==> config.mk <==
export PLATFORM = ihp-sg13g2
export DESIGN_NAME = updown_cmd_gen
export DESIGN_NICKNAME = d
export VERILOG_FILES = /design/src/rtl/updown_pkg.sv /design/src/rtl/btn_debounce.sv /design/src/rtl/updown_cmd_gen.sv
export SDC_FILE = /design/constraint.sdc
export NUM_CORES = 1
export LEC_CHECK = 0
export BUFFER_PORTS_ARGS = -buffer_cell sg13g2_buf_2
export CORE_MARGIN = 20
export CORE_UTILIZATION = 52
export CTS_CLUSTER_SIZE = 6
export DETAILED_ROUTE_END_ITERATION = 10
export PLACE_DENSITY_LB_ADDON = 0.25
export SLEW_MARGIN = 20
export SYNTH_ARGS = -nofsm -noshare
export SYNTH_HDL_FRONTEND = slang
export SYNTH_SLANG_ARGS = --single-unit
==> constraint.sdc <==
create_clock -name clk -period 0.9 [get_ports clk]
set_clock_uncertainty 0.15 [all_clocks]
set_input_delay 0.09 -clock clk [delete_from_list [all_inputs] [get_ports clk]]
set_output_delay 0.09 -clock clk [all_outputs]
set_load 0.05 [all_outputs]
==> src/rtl/updown_pkg.sv <==
// Shared types and constants for the up/down command generator.
// Holds the repeat FSM state encoding and the direction encoding seen by the counter.
package updown_pkg;

  localparam int DATA_W_DEF = 3;

  localparam logic DIR_UP = 1'b1;
  localparam logic DIR_DN = 1'b0;

  typedef enum logic [1:0] {
    IDLE   = 2'd0,
    HOLD   = 2'd1,
    REPEAT = 2'd2
  } rpt_state_e;

  function automatic int max_int(input int a, input int b);
    return (a > b) ? a : b;
  endfunction

endpackage

==> src/rtl/btn_debounce.sv <==
// One push-button channel: 2-flop synchroniser, stability counter and a
// registered single-cycle pulse on each debounced rising edge.
module btn_debounce #(
  parameter int DB_CYCLES = 4
) (
  input  logic clk,
  input  logic rst,
  input  logic btn_i,
  output logic level_o,
  output logic rise_o
);

  localparam int CW = $clog2(DB_CYCLES + 1);
  localparam logic [CW-1:0] CNT_LAST = CW'(DB_CYCLES - 1);

  logic          sync1_q;
  logic          sync2_q;
  logic          level_q;
  logic          level_d;
  logic          prev_q;
  logic          rise_q;
  logic [CW-1:0] cnt_q;
  logic [CW-1:0] cnt_d;

  // Count consecutive disagreement cycles; flip the level on the last one.
  always_comb begin
    level_d = level_q;
    cnt_d   = {CW{1'b0}};
    if (sync2_q != level_q) begin
      if (cnt_q == CNT_LAST) begin
        level_d = ~level_q;
        cnt_d   = {CW{1'b0}};
      end else begin
        cnt_d = cnt_q + CW'(1);
      end
    end else begin
      cnt_d = {CW{1'b0}};
    end
  end

  // Synchroniser, debounce state and rise pulse registers.
  always_ff @(posedge clk) begin
    if (rst) begin
      sync1_q <= 1'b0;
      sync2_q <= 1'b0;
      level_q <= 1'b0;
      cnt_q   <= {CW{1'b0}};
      prev_q  <= 1'b0;
      rise_q  <= 1'b0;
    end else begin
      sync1_q <= btn_i;
      sync2_q <= sync1_q;
      level_q <= level_d;
      cnt_q   <= cnt_d;
      prev_q  <= level_q;
      rise_q  <= level_q & ~prev_q;
    end
  end

  assign level_o = level_q;
  assign rise_o  = rise_q;

endmodule

==> src/rtl/updown_cmd_gen.sv <==
// Turns three raw buttons into clean load/count strobes for updown_counter,
// with fixed-priority arbitration and optional auto-repeat on held up/down.
module updown_cmd_gen
  import updown_pkg::*;
#(
  parameter int DB_CYCLES  = 4,
  parameter int RPT_DELAY  = 16,
  parameter int RPT_PERIOD = 8,
  parameter int DATA_W     = DATA_W_DEF
) (
  input  logic              clk,
  input  logic              rst,
  input  logic              btn_up,
  input  logic              btn_dn,
  input  logic              btn_ld,
  input  logic [DATA_W-1:0] ld_value,
  output logic              ld_cnt,
  output logic              updn_cnt,
  output logic              count_enb,
  output logic [DATA_W-1:0] data_in,
  output logic              conflict
);

  localparam int TW = $clog2(max_int(RPT_DELAY, RPT_PERIOD) + 1);
  localparam logic [TW-1:0] DLY_LAST = TW'((RPT_DELAY > 0) ? RPT_DELAY - 1 : 0);
  localparam logic [TW-1:0] PER_LAST = TW'(RPT_PERIOD - 1);
  localparam logic RPT_EN = (RPT_DELAY > 0);

  logic up_lvl, up_rise;
  logic dn_lvl, dn_rise;
  logic ld_lvl, ld_rise;

  rpt_state_e    state_q, state_d;
  logic [TW-1:0] timer_q, timer_d;
  logic          dir_q, dir_d;
  logic          rpt_ev;
  logic          lat_lvl;
  logic          opp_ev;
  logic          leave;

  logic              ld_q, ld_d;
  logic              enb_q, enb_d;
  logic              updn_q, updn_d;
  logic [DATA_W-1:0] data_q, data_d;
  logic              conflict_q, conflict_d;

  btn_debounce #(.DB_CYCLES(DB_CYCLES)) u_db_up (
    .clk(clk), .rst(rst), .btn_i(btn_up), .level_o(up_lvl), .rise_o(up_rise)
  );
  btn_debounce #(.DB_CYCLES(DB_CYCLES)) u_db_dn (
    .clk(clk), .rst(rst), .btn_i(btn_dn), .level_o(dn_lvl), .rise_o(dn_rise)
  );
  btn_debounce #(.DB_CYCLES(DB_CYCLES)) u_db_ld (
    .clk(clk), .rst(rst), .btn_i(btn_ld), .level_o(ld_lvl), .rise_o(ld_rise)
  );

  // Repeat FSM next state; any competing press cancels the repeat.
  always_comb begin
    state_d = state_q;
    timer_d = timer_q;
    dir_d   = dir_q;
    rpt_ev  = 1'b0;
    lat_lvl = (dir_q == DIR_UP) ? up_lvl : dn_lvl;
    opp_ev  = (dir_q == DIR_UP) ? dn_rise : up_rise;
    leave   = ~lat_lvl | opp_ev | ld_rise;
    case (state_q)
      IDLE: begin
        if (RPT_EN && !ld_rise && (up_rise ^ dn_rise)) begin
          state_d = HOLD;
          dir_d   = up_rise ? DIR_UP : DIR_DN;
          timer_d = {TW{1'b0}};
        end else begin
          state_d = IDLE;
        end
      end
      HOLD: begin
        if (leave) begin
          state_d = IDLE;
          timer_d = {TW{1'b0}};
        end else if (timer_q == DLY_LAST) begin
          state_d = REPEAT;
          timer_d = {TW{1'b0}};
          rpt_ev  = 1'b1;
        end else begin
          timer_d = timer_q + TW'(1);
        end
      end
      REPEAT: begin
        if (leave) begin
          state_d = IDLE;
          timer_d = {TW{1'b0}};
        end else if (timer_q == PER_LAST) begin
          timer_d = {TW{1'b0}};
          rpt_ev  = 1'b1;
        end else begin
          timer_d = timer_q + TW'(1);
        end
      end
      default: begin
        state_d = IDLE;
        timer_d = {TW{1'b0}};
      end
    endcase
  end

  // Fixed priority: load, then up/down conflict, then single press, then repeat.
  always_comb begin
    ld_d       = 1'b0;
    enb_d      = 1'b0;
    updn_d     = updn_q;
    data_d     = data_q;
    conflict_d = conflict_q;
    if (ld_rise) begin
      ld_d   = 1'b1;
      data_d = ld_value;
    end else if (up_rise && dn_rise) begin
      conflict_d = 1'b1;
    end else if (up_rise) begin
      enb_d  = 1'b1;
      updn_d = DIR_UP;
    end else if (dn_rise) begin
      enb_d  = 1'b1;
      updn_d = DIR_DN;
    end else if (rpt_ev) begin
      enb_d  = 1'b1;
      updn_d = dir_q;
    end else begin
      enb_d = 1'b0;
    end
  end

  // FSM and output registers.
  always_ff @(posedge clk) begin
    if (rst) begin
      state_q    <= IDLE;
      timer_q    <= {TW{1'b0}};
      dir_q      <= DIR_UP;
      ld_q       <= 1'b0;
      enb_q      <= 1'b0;
      updn_q     <= DIR_UP;
      data_q     <= {DATA_W{1'b0}};
      conflict_q <= 1'b0;
    end else begin
      state_q    <= state_d;
      timer_q    <= timer_d;
      dir_q      <= dir_d;
      ld_q       <= ld_d;
      enb_q      <= enb_d;
      updn_q     <= updn_d;
      data_q     <= data_d;
      conflict_q <= conflict_d;
    end
  end

  assign ld_cnt    = ld_q;
  assign count_enb = enb_q;
  assign updn_cnt  = updn_q;
  assign data_in   = data_q;
  assign conflict  = conflict_q;

endmodule
==> results.md, run 1 <==
- Hold path depth: 4
- Routed Antenna Nets: 0
- Mux contribution to synthesized area: less than 1%
- Area fraction of the dominant cell type after synthesis: between 50 and 60%
- GRT overflow: 0
- TNS Setup: -1.17 ns
- Post-route setup slack: -0.140 ns
- Core area: 5990 µm²
- Ys Warns: 1
- Hold Violations, Final: 0
- Worst-path maximum fanout: 5
- Cell taking the most area after synthesis: dfrbpq_1
- Detailed Place HPWL: between 3000 and 4000 µm
- Setup slack at placement: -0.173 ns
- Post-synthesis register bit count: 39
- CP endpoint kind: register
- Max-fanout violation count: 0
- Max-cap check violation count: 0
- Largest net degree at the start of global routing: 9
- Post-synthesis xor/xnor area fraction: 3.98%
- Area after DPL: slightly below 4000 µm²
- Vias in the first global route: 1500
- Initial DRC Count: 61
- Clock Sinks: 39
- F_max: approximately 0.96 GHz
- Critical path type: reg2reg
- Peak VDD IR: around 0.0057 V
- Vias per cell: ~5
- Die Y: approximately 120 µm
- P_leak: about 0.12 µW
- Max-slew violation count: 0
- Routed wl Metal4: 114 µm
- IO Port Bufs: 14
- Worst Hold Endpoint: state_q[0]
- Net count, final: 292
- Width of the die: roughly 120 µm
- Power density over cell area: 769 nW/µm²
- Complex-gate fraction of the synthesized area: between 7 and 8%
- Distinct cell type count after synthesis: 27
- Metal3 routed WL: between 1500 and 2000 µm
- Hold Slack: around 0.065 ns
- Final instance area: 4340 µm²
- CTS tree: done
- DR pass1 iterations: 4
- Via count: 1427
- Num rows: 20
- Max layer used: Metal4
- P&R area growth vs syn: 32.1%
- Initial Util: a little over half
- Relative slew slack: roughly 92%
- Tot GR Track Use: 5.24%
- Deepest clock path buffer count: 2
- Per-cell routed wire length: 17.2 µm
- Dpl cells: 263
- Final setup fails: 10
- Cts bufs inserted: 9
- Antenna violations before repair: 0
- Simple-gate share of the synthesized area: a little over a quarter
- Drt total wl: between 4000 and 5000 µm
- Syn avg cell area: ~18 µm²
- Number of H-tree levels: 3
- WP data required: about 0.84 ns
- Root buffer selected by CTS: buf_4
- R2r setup slk: -0.14 ns
- Worst-path clk slew: around 0.04 ns
- Hold Path Class: in2reg
- Routed length on Metal2: 2910 µm
- Layout cell share with drive strength beyond 1: 17.6%
- Register area share after synthesis: 58.1%
- Unrepaired setup endpoints after global routing: true
- Tcrit/Tclk final: 116%
- Post-Synthesis Cell Area: approximately 3300 µm²
- FF-to-FF Start: dir_q
- Outcome: finished, violations left
- Gpl congestion: 0.486
- Antenna diodes: 0
- Tapcells: 0
- Post-synthesis cell count: about 180
- Measured slew at the worst slew-check pin: between 0.15 and 0.2 ns
- Post-detailed-route DRC marker count: 0
- Failing checks: negative setup slack
- Die area: 14300 µm²
- Minimum clock period: 1.04 ns
- Worst-skew pair later-pin latency: around 0.22 ns
- Arrival time worst endpoint: 0.98 ns
- Post-Layout Cell Count: 289
- Largest family of logic cells by synthesized area: simple AND/OR/NAND/NOR gates
- Worst setup SP type: register
- Fill cells: between 200 and 300
- Top Ports: 15
- R2R depth: 5
- Critical R2R Capture: updn_cnt
- Startpoint of the worst hold path: rst
- First-pass GRT wire length: 8160 µm
- Synth top area cells: dfrbpq_1 (58%), nor2b_1 (4.4%), nand2_1 (4.0%)
-- timing repair --
action / in CTS / in global routing
gates resized for setup: 10 / 5
endpoints found under the hold margin: 7 / 0
pin swaps: 13 / 5
hold buffers: 7 / 0
endpoints found under the setup margin: 14 / 13
setup buffers: 5 / 0
-- cells by family after synthesis --
family          after synthesis
other cells                   1
mux                           1
flops                        39
compound gates               26
xor+xnor                      9
simple gates                 96
buf+inv                       9
-- cell usage after synthesis --
library cell / count
a21o_1: 4
nor4_2: 1
and3_1: 3
o21ai_1: 8
nor2b_1: 16
nand2_1: 18
or2_1: 7
xnor2_1: 8
nor2b_2: 3
nor2_1: 12
nor3_1: 14
mux2_1: 1
inv_1: 3
nand3b_1: 5
and2_1: 1
xor2_1: 1
dfrbpq_1: 39
nand2b_1: 6
nor4_1: 4
a21oi_1: 13
nand3_1: 4
tiehi: 1
or3_1: 2
buf_1: 4
buf_4: 1
buf_8: 1
a22oi_1: 1
-- stage by stage --
step | total power [µW] | utilization, %
after global placement | 2500 | 66.2
after detailed placement | 2500 | 66.2
after CTS | 3370 | 72.1
final | 3340 | 72.5
after global routing | 3460 | 72.5
after floorplan | 2450 | -
-- layer usage --
metal	up-vias	GRT usage, %
Metal1	815	-
Metal5	-	0
Metal4	0	0
Metal2	592	13.8
Metal3	20	7.92
-- cell usage in the layout, fill, tap and decap left out, drive strengths merged --
master       synthesis  final
nor4                 5      5
mux2                 1      1
tiehi                1     39
a22oi                1      1
nand3                4      4
inv                  3      4
dfrbpq              39     39
nor2b               19     19
or2                  7      7
nor2                12     12
nor3                14     14
a21o                 4      4
and2                 1      1
nand2               18     18
nand2b               6      6
and3                 3      3
o21ai                8      8
buf                  6     68
nand3b               5      5
xnor2                8      8
or3                  2      2
a21oi               13     13
dlygate4sd3          0      7
xor2                 1      1
-- critical path, cell delays in order, from the launching register on --
cell	delay [ns]
dfrbpq_2	0.19
nor2b_2	0.10
a22oi_1	0.14
buf_2	0.13
and3_1	0.08
nor4_2	0.12
-- final cells by class --
type                            instances  area, µm²  share of cell area [%]
Clock buffer                           15        174                    4.01
Sequential cell                        39       1930                    44.3
Timing Repair Buffer                   60        604                    13.9
Tie cell                               39        283                    6.52
Clock inverter                          1       5.44                   0.125
Multi-Input combinational cell        132       1330                    30.6
Inverter                                3       21.8                   0.501
-- power by group --
group          switching, µW  total (µW)  internal [µW]
logic                   66.9         133           66.5
registers               6.97        2360           2360
clock network            399         844            444
-- registers in the layout, summed over array words and instances, names as in the netlist, 2 cells and up --
signal         flops
state_q            2
data_in            3
u_db_ld.cnt_q      3
u_db_up.cnt_q      3
u_db_dn.cnt_q      3
timer_q            5
-- worst max path at each step --
stage                         from          to  slack, ns  depth (start not counted)
detailed placement  u_db_ld.rise_o  timer_q[2]      -0.17                          5
global route                 dir_q  timer_q[1]      -0.20                          5
CTS                          dir_q  timer_q[4]      -0.13                          5
finish                       dir_q    updn_cnt      -0.14                          5
floorplan           u_db_ld.rise_o  timer_q[1]      -0.09                          6
global placement    u_db_ld.rise_o  timer_q[2]      -0.17                          5
No activity file was read; power rests on OpenSTA's default activity.
==> run 2: changes to the inputs <==
--- a/config.mk
+++ b/config.mk
@@ -10,7 +10,7 @@
 export CORE_UTILIZATION = 52
 export CTS_CLUSTER_SIZE = 6
 export DETAILED_ROUTE_END_ITERATION = 10
-export PLACE_DENSITY_LB_ADDON = 0.25
+export PLACE_DENSITY = 0.85
 export SLEW_MARGIN = 20
 export SYNTH_ARGS = -nofsm -noshare
 export SYNTH_HDL_FRONTEND = slang
==> run 2 against run 1 <==
  * The run still ends with negative setup slack unresolved
  * Global-route usage is essentially flat
  * Wire length shrank 0.64%
  * Maximum frequency shrank 3.4%
  * Setup slack lost 0.037 ns
  * Via count grew 2.4%
  * First-iteration DRC count grew 3.3%
  * Critical endpoint is now timer_q[4]
==> results.md, run 2 (synthesis results as in run 1) <==
- Antenna violations before repair: 0 (unchanged)
- Minimum clock period: 1.08 ns (was 1.04 ns)
- Worst-path clk slew: 0.04 ns (about the same)
- GRT overflow: 0 (unchanged)
- Max stage delay on crit path: 0.20 ns (was 0.19 ns)
- Measured slew at the worst slew-check pin: 0.195 ns (was 0.194 ns)
- Tapcells: 0 (unchanged)
- Deepest clock path buffer count: 2 (unchanged)
- Hold Path Class: in2reg (unchanged)
- Area after DPL: 3940 µm² (was 3960 µm²)
- Vias per cell: 5.00 (was 4.94)
- Max-slew violation count: 0 (unchanged)
- Num rows: 20 (unchanged)
- Clock Sinks: 39 (unchanged)
- Tot GR Track Use: 5.20% (was 5.24%)
- Vias in the first global route: 1457 (was 1500)
- Max FFs per register: 5 (unchanged)
- Initial DRC Count: 63 (was 61)
- Peak VDD IR: 0.0189 V (was 0.00566 V)
- Antenna diodes: 0 (unchanged)
- Slowest-stage cell, CP: dfrbpq_2 (unchanged)
- Startpoint of the worst hold path: rst (unchanged)
- Final setup fails: 10 (unchanged)
- Cts bufs inserted: 9 (unchanged)
- Post-route setup slack: -0.177 ns (was -0.140 ns)
- First-pass GRT wire length: 8180 µm (was 8160 µm)
- Top Ports: 15 (unchanged)
- Via count: 1461 (was 1427)
- Setup slack at placement: -0.181 ns (was -0.173 ns)
- Die Y: 119 µm (unchanged)
- Arrival time worst endpoint: 1.04 ns (was 0.98 ns)
- Max-cap check violation count: 0 (unchanged)
- Power density over cell area: 774 nW/µm² (was 769 nW/µm²)
- Outcome: finished, violations left (unchanged)
- Number of H-tree levels: 3 (unchanged)
- Die area: 14300 µm² (unchanged)
- Layout cell share with drive strength beyond 1: 17.1% (was 17.6%)
- Worst-skew pair later-pin latency: 0.22 ns (about the same)
- R2r setup slk: -0.18 ns (was -0.14 ns)
- IO Port Bufs: 14 (unchanged)
- CP Launch Point: dir_q (unchanged)
- Per-cell routed wire length: 16.9 µm (was 17.2 µm)
- CP endpoint kind: register (unchanged)
- CP Buf/Inv Count: 1 (unchanged)
- Initial Util: 54.9% (unchanged)
- Most common cell after layout, fill and taps aside: buf_1 (was tiehi)
- Root buffer selected by CTS: buf_4 (unchanged)
- Hold Violations, Final: 0 (unchanged)
- Gpl congestion: 0.471 (was 0.486)
- Post-detailed-route DRC marker count: 0 (unchanged)
- P_leak: 0.131 µW (was 0.125 µW)
- Failing checks: negative setup slack (unchanged)
- Critical path type: reg2reg (unchanged)
- Fill cells: 267 (was 285)
- FF-to-FF Start: dir_q (unchanged)
- CTS tree: done (unchanged)
- Crit-path cells: nor2b_2 > a22oi_1 > buf_1 > nor4_1 > or3_1 (was nor2b_2 > a22oi_1 > buf_2 > and3_1 > nor4_2)
- TNS Setup: -1.14 ns (was -1.17 ns)
- DR pass1 iterations: 4 (unchanged)
- Tcrit/Tclk final: 120% (was 116%)
- Worst setup SP type: register (unchanged)
- Crit path max-delay family: simple AND/OR/NAND/NOR gates (unchanged)
- F_max: 0.928 GHz (was 0.961 GHz)
- Width of the die: 119 µm (unchanged)
- Dpl cells: 268 (was 263)
- P&R area growth vs syn: 30.6% (was 32.1%)
- Hold Slack: 0.0176 ns (was 0.0646 ns)
- Net count, final: 295 (was 292)
- Core area: 5990 µm² (unchanged)
- Detailed Place HPWL: 3700 µm (was 3510 µm)
- WP data required: 0.86 ns (was 0.84 ns)
- Drt total wl: 4940 µm (was 4970 µm)
- Max-fanout violation count: 0 (unchanged)
- Unrepaired setup endpoints after global routing: true (unchanged)
- Final instance area: 4290 µm² (was 4340 µm²)
- Relative slew slack: 92.2% (was 92.3%)
- Routed Antenna Nets: 0 (unchanged)
- Top reg by flops: timer_q (unchanged)
- Register area: 1930 µm² (unchanged)
- Largest net degree at the start of global routing: 9 (unchanged)
- Post-Layout Cell Count: 292 (was 289)
- Most frequent cells in the layout: buf_1 (42), tiehi (39), dfrbpq_1 (31) (was tiehi (39), buf_1 (36), dfrbpq_1 (31))
- Multi-input logic area: 1330 µm² (about the same)
- Worst-path maximum fanout: 4 (was 5)
## run 2: worst register-to-register path, delay by kind of cell, from the launching register on
| kind | cells | stage delay (ns) |
|---|---|---|
| compound gates | 1 | 0.13 |
| buf+inv | 1 | 0.11 |
| flops | 1 | 0.20 |
| simple gates | 3 | 0.38 |
## run 2: timing repair
action	4_1_cts	5_1_grt
resized for setup	5	8
setup endpoints to repair	13	14
pin swaps	7	3
setup buffers	1	1
hold buffers	6	0
endpoints found under the hold margin	6	0
## run 2: where the power goes
part	switching [µW]	internal, µW	total [µW]
Combinational	64.4	51.2	116
Clock	400	444	845
Sequential	7.00	2360	2360
## run 2: metrics by stage
stage	total power, µW	utilization (%)
after global placement	2490	65.8
after floorplan	2450	-
after detailed placement	2490	65.8
after global routing	3430	71.7
after CTS	3350	71.0
final	3320	71.7
## run 2: final cells by class
class | instances | share of cell area [%]
Sequential cell | 39 | 44.9
Multi-Input combinational cell | 132 | 31.0
Timing Repair Buffer | 63 | 12.9
Tie cell | 39 | 6.60
Clock buffer | 15 | 4.06
Inverter | 3 | 0.423
Clock inverter | 1 | 0.127
## run 2: worst paths after layout
check              endpoint  depth (start not counted)
max reg2reg      timer_q[4]                          5
min              timer_q[3]                          4
min reg2reg  u_db_dn.rise_o                          1
max              timer_q[4]                          5
## run 2: metal layers
layer	wire, µm	part of all wire (%)	global-route usage (%)	up-vias
Metal1	-	-	-	824
Metal2	2930	59	14.8	612
Metal3	1890	38	7.06	25
Metal4	120	2.4	0	0
Metal5	0	0	0	-
==> run 3: changes to the inputs <==
--- a/config.mk
+++ b/config.mk
@@ -10,6 +10,7 @@
 export CORE_UTILIZATION = 52
 export CTS_CLUSTER_SIZE = 6
 export DETAILED_ROUTE_END_ITERATION = 10
+export MAX_ROUTING_LAYER = Metal4
 export PLACE_DENSITY = 0.85
 export SLEW_MARGIN = 20
 export SYNTH_ARGS = -nofsm -noshare
==> run 3 against run 2 <==
  * The run still ends with negative setup slack unresolved
  * Global-route usage rose by 2.0 points
  * Die area did not move
  * Register-to-register slack barely moved
  * Non-clock buffer count did not move
  * Clock-buffer cell count did not move
  * Sequential share of layout area did not move
  * Critical path depth did not move
  * Design area did not move
  * Critical endpoint unchanged
==> results.md, run 3 (synthesis results as in run 1) <==
- Outcome: finished, violations left (unchanged)
- Failing checks: negative setup slack (unchanged)
- Per-cell routed wire length: 17.0 µm (was 16.9 µm)
- GRT overflow: 0 (unchanged)
- IO Port Bufs: 14 (unchanged)
- Most common cell after layout, fill and taps aside: buf_1 (unchanged)
- Tapcells: 0 (unchanged)
- Minimum clock period: 1.08 ns (about the same)
- Final instance area: 4290 µm² (unchanged)
- Top reg by flops: timer_q (unchanged)
- Vias per cell: 4.99 (was 5.00)
- Net count, final: 295 (unchanged)
- Initial Util: 54.9% (unchanged)
- Hold Path Class: in2reg (unchanged)
- Power density over cell area: 774 nW/µm² (about the same)
- Layout cell share with drive strength beyond 1: 17.1% (unchanged)
- Worst setup SP type: register (unchanged)
- Number of H-tree levels: 3 (unchanged)
- Unrepaired setup endpoints after global routing: true (unchanged)
- Max-fanout violation count: 0 (unchanged)
- Core area: 5990 µm² (unchanged)
- F_max: 0.929 GHz (was 0.928 GHz)
- TNS Setup: -1.15 ns (was -1.14 ns)
- Peak VDD IR: 0.0188 V (was 0.0189 V)
- Tcrit/Tclk final: 120% (about the same)
- Die Y: 119 µm (unchanged)
- CP endpoint kind: register (unchanged)
- Worst-path maximum fanout: 4 (unchanged)
- Gpl congestion: 0.578 (was 0.471)
- Max FFs per register: 5 (unchanged)
- Max-cap check violation count: 0 (unchanged)
- Post-route setup slack: -0.176 ns (was -0.177 ns)
- Hold path depth: 4 (unchanged)
- DR pass1 iterations: 4 (unchanged)
- Critical path type: reg2reg (unchanged)
- Largest net degree at the start of global routing: 9 (unchanged)
- Num rows: 20 (unchanged)
- Cts bufs inserted: 9 (unchanged)
- Post-Layout Cell Count: 292 (unchanged)
- Deepest clock path buffer count: 2 (unchanged)
- Die area: 14300 µm² (unchanged)
- Hold Violations, Final: 0 (unchanged)
- Relative slew slack: 92.1% (was 92.2%)
- Worst-path clk slew: 0.04 ns (about the same)
- Clock Sinks: 39 (unchanged)
- Most frequent cells in the layout: buf_1 (42), tiehi (39), dfrbpq_1 (31) (unchanged)
- Initial DRC Count: 79 (was 63)
- Routed Antenna Nets: 0 (unchanged)
- P&R area growth vs syn: 30.6% (unchanged)
- Detailed Place HPWL: 3700 µm (unchanged)
- Area after DPL: 3940 µm² (unchanged)
- First-pass GRT wire length: 8150 µm (was 8180 µm)
- Post-detailed-route DRC marker count: 0 (unchanged)
- Top Ports: 15 (unchanged)
- Drt total wl: 4950 µm (was 4940 µm)
- Width of the die: 119 µm (unchanged)
- Antenna violations before repair: 0 (unchanged)
- Via count: 1457 (was 1461)
- Tot GR Track Use: 7.24% (was 5.20%)
- Arrival time worst endpoint: 1.03 ns (was 1.04 ns)
- Worst-skew pair later-pin latency: 0.22 ns (about the same)
- WP data required: 0.86 ns (about the same)
- Fill cells: 267 (unchanged)
- Max-slew violation count: 0 (unchanged)
- Dpl cells: 268 (unchanged)
- Final setup fails: 10 (unchanged)
- Measured slew at the worst slew-check pin: 0.198 ns (was 0.195 ns)
- Root buffer selected by CTS: buf_4 (unchanged)
- P_leak: 0.131 µW (unchanged)
- CTS tree: done (unchanged)
- Vias in the first global route: 1480 (was 1457)
- R2R depth: 5 (unchanged)
- Antenna diodes: 0 (unchanged)
run 3: cell counts in the layout (fill, tap and decap cells not counted):
Identical to the previous run, type by type.
run 3: area by class of cell:
cell class / instances / area (µm²) / share of cell area (%)
Sequential cell: 39 / 1930 / 44.9
Tie cell: 39 / 283 / 6.60
Clock buffer: 15 / 174 / 4.06
Timing Repair Buffer: 63 / 555 / 12.9
Inverter: 3 / 18.1 / 0.423
Clock inverter: 1 / 5.44 / 0.127
Multi-Input combinational cell: 132 / 1330 / 31.0
run 3: through the flow:
step                total power, µW  setup WS, ns  utilization [%]  hold WS, ns
finish                         3320        -0.176             71.7       0.0191
global route                   3420        -0.248             71.7       0.0336
CTS                            3350        -0.182             71.0      0.00565
detailed placement             2490        -0.181             65.8       0.0713
global placement               2490        -0.128             65.8       0.0673
floorplan                      2450       -0.0896                -       0.0301
run 3: critical path: stages, from the launching register on:
cell and delay (ns):
dfrbpq_2 0.20, nor2b_2 0.11, a22oi_1 0.13, buf_1 0.11
nor4_1 0.15, or3_1 0.12
run 3: power breakdown:
part | switching (µW) | internal [µW] | total (µW)
clock network | 398 | 444 | 842
logic | 64.6 | 51.2 | 116
registers | 7.14 | 2360 | 2360
run 3: routing by layer:
layer	global-route usage, %	vias to the layer above	wire [µm]
Metal1	-	826	-
Metal2	14.7	611	2960
Metal3	7.09	20	1890
Metal4	0	0	104
Metal5	-	-	0
run 3: final timing paths:
kind	slack, ns	to	from
hold / removal	0.02	timer_q[3]	rst
setup reg to reg	-0.18	timer_q[4]	dir_q
hold reg to reg	0.08	u_db_dn.rise_o	u_db_dn.prev_q
setup / recovery	-0.18	timer_q[4]	dir_q
run 3: repair_timing:
item | 4_1_cts | 5_1_grt
setup buffers | 1 | 1
hold buffers | 6 | 0
endpoints found under the setup margin | 13 | 14
resized for setup | 5 | 8
endpoints found under the hold margin | 6 | 0
pin swaps | 7 | 3
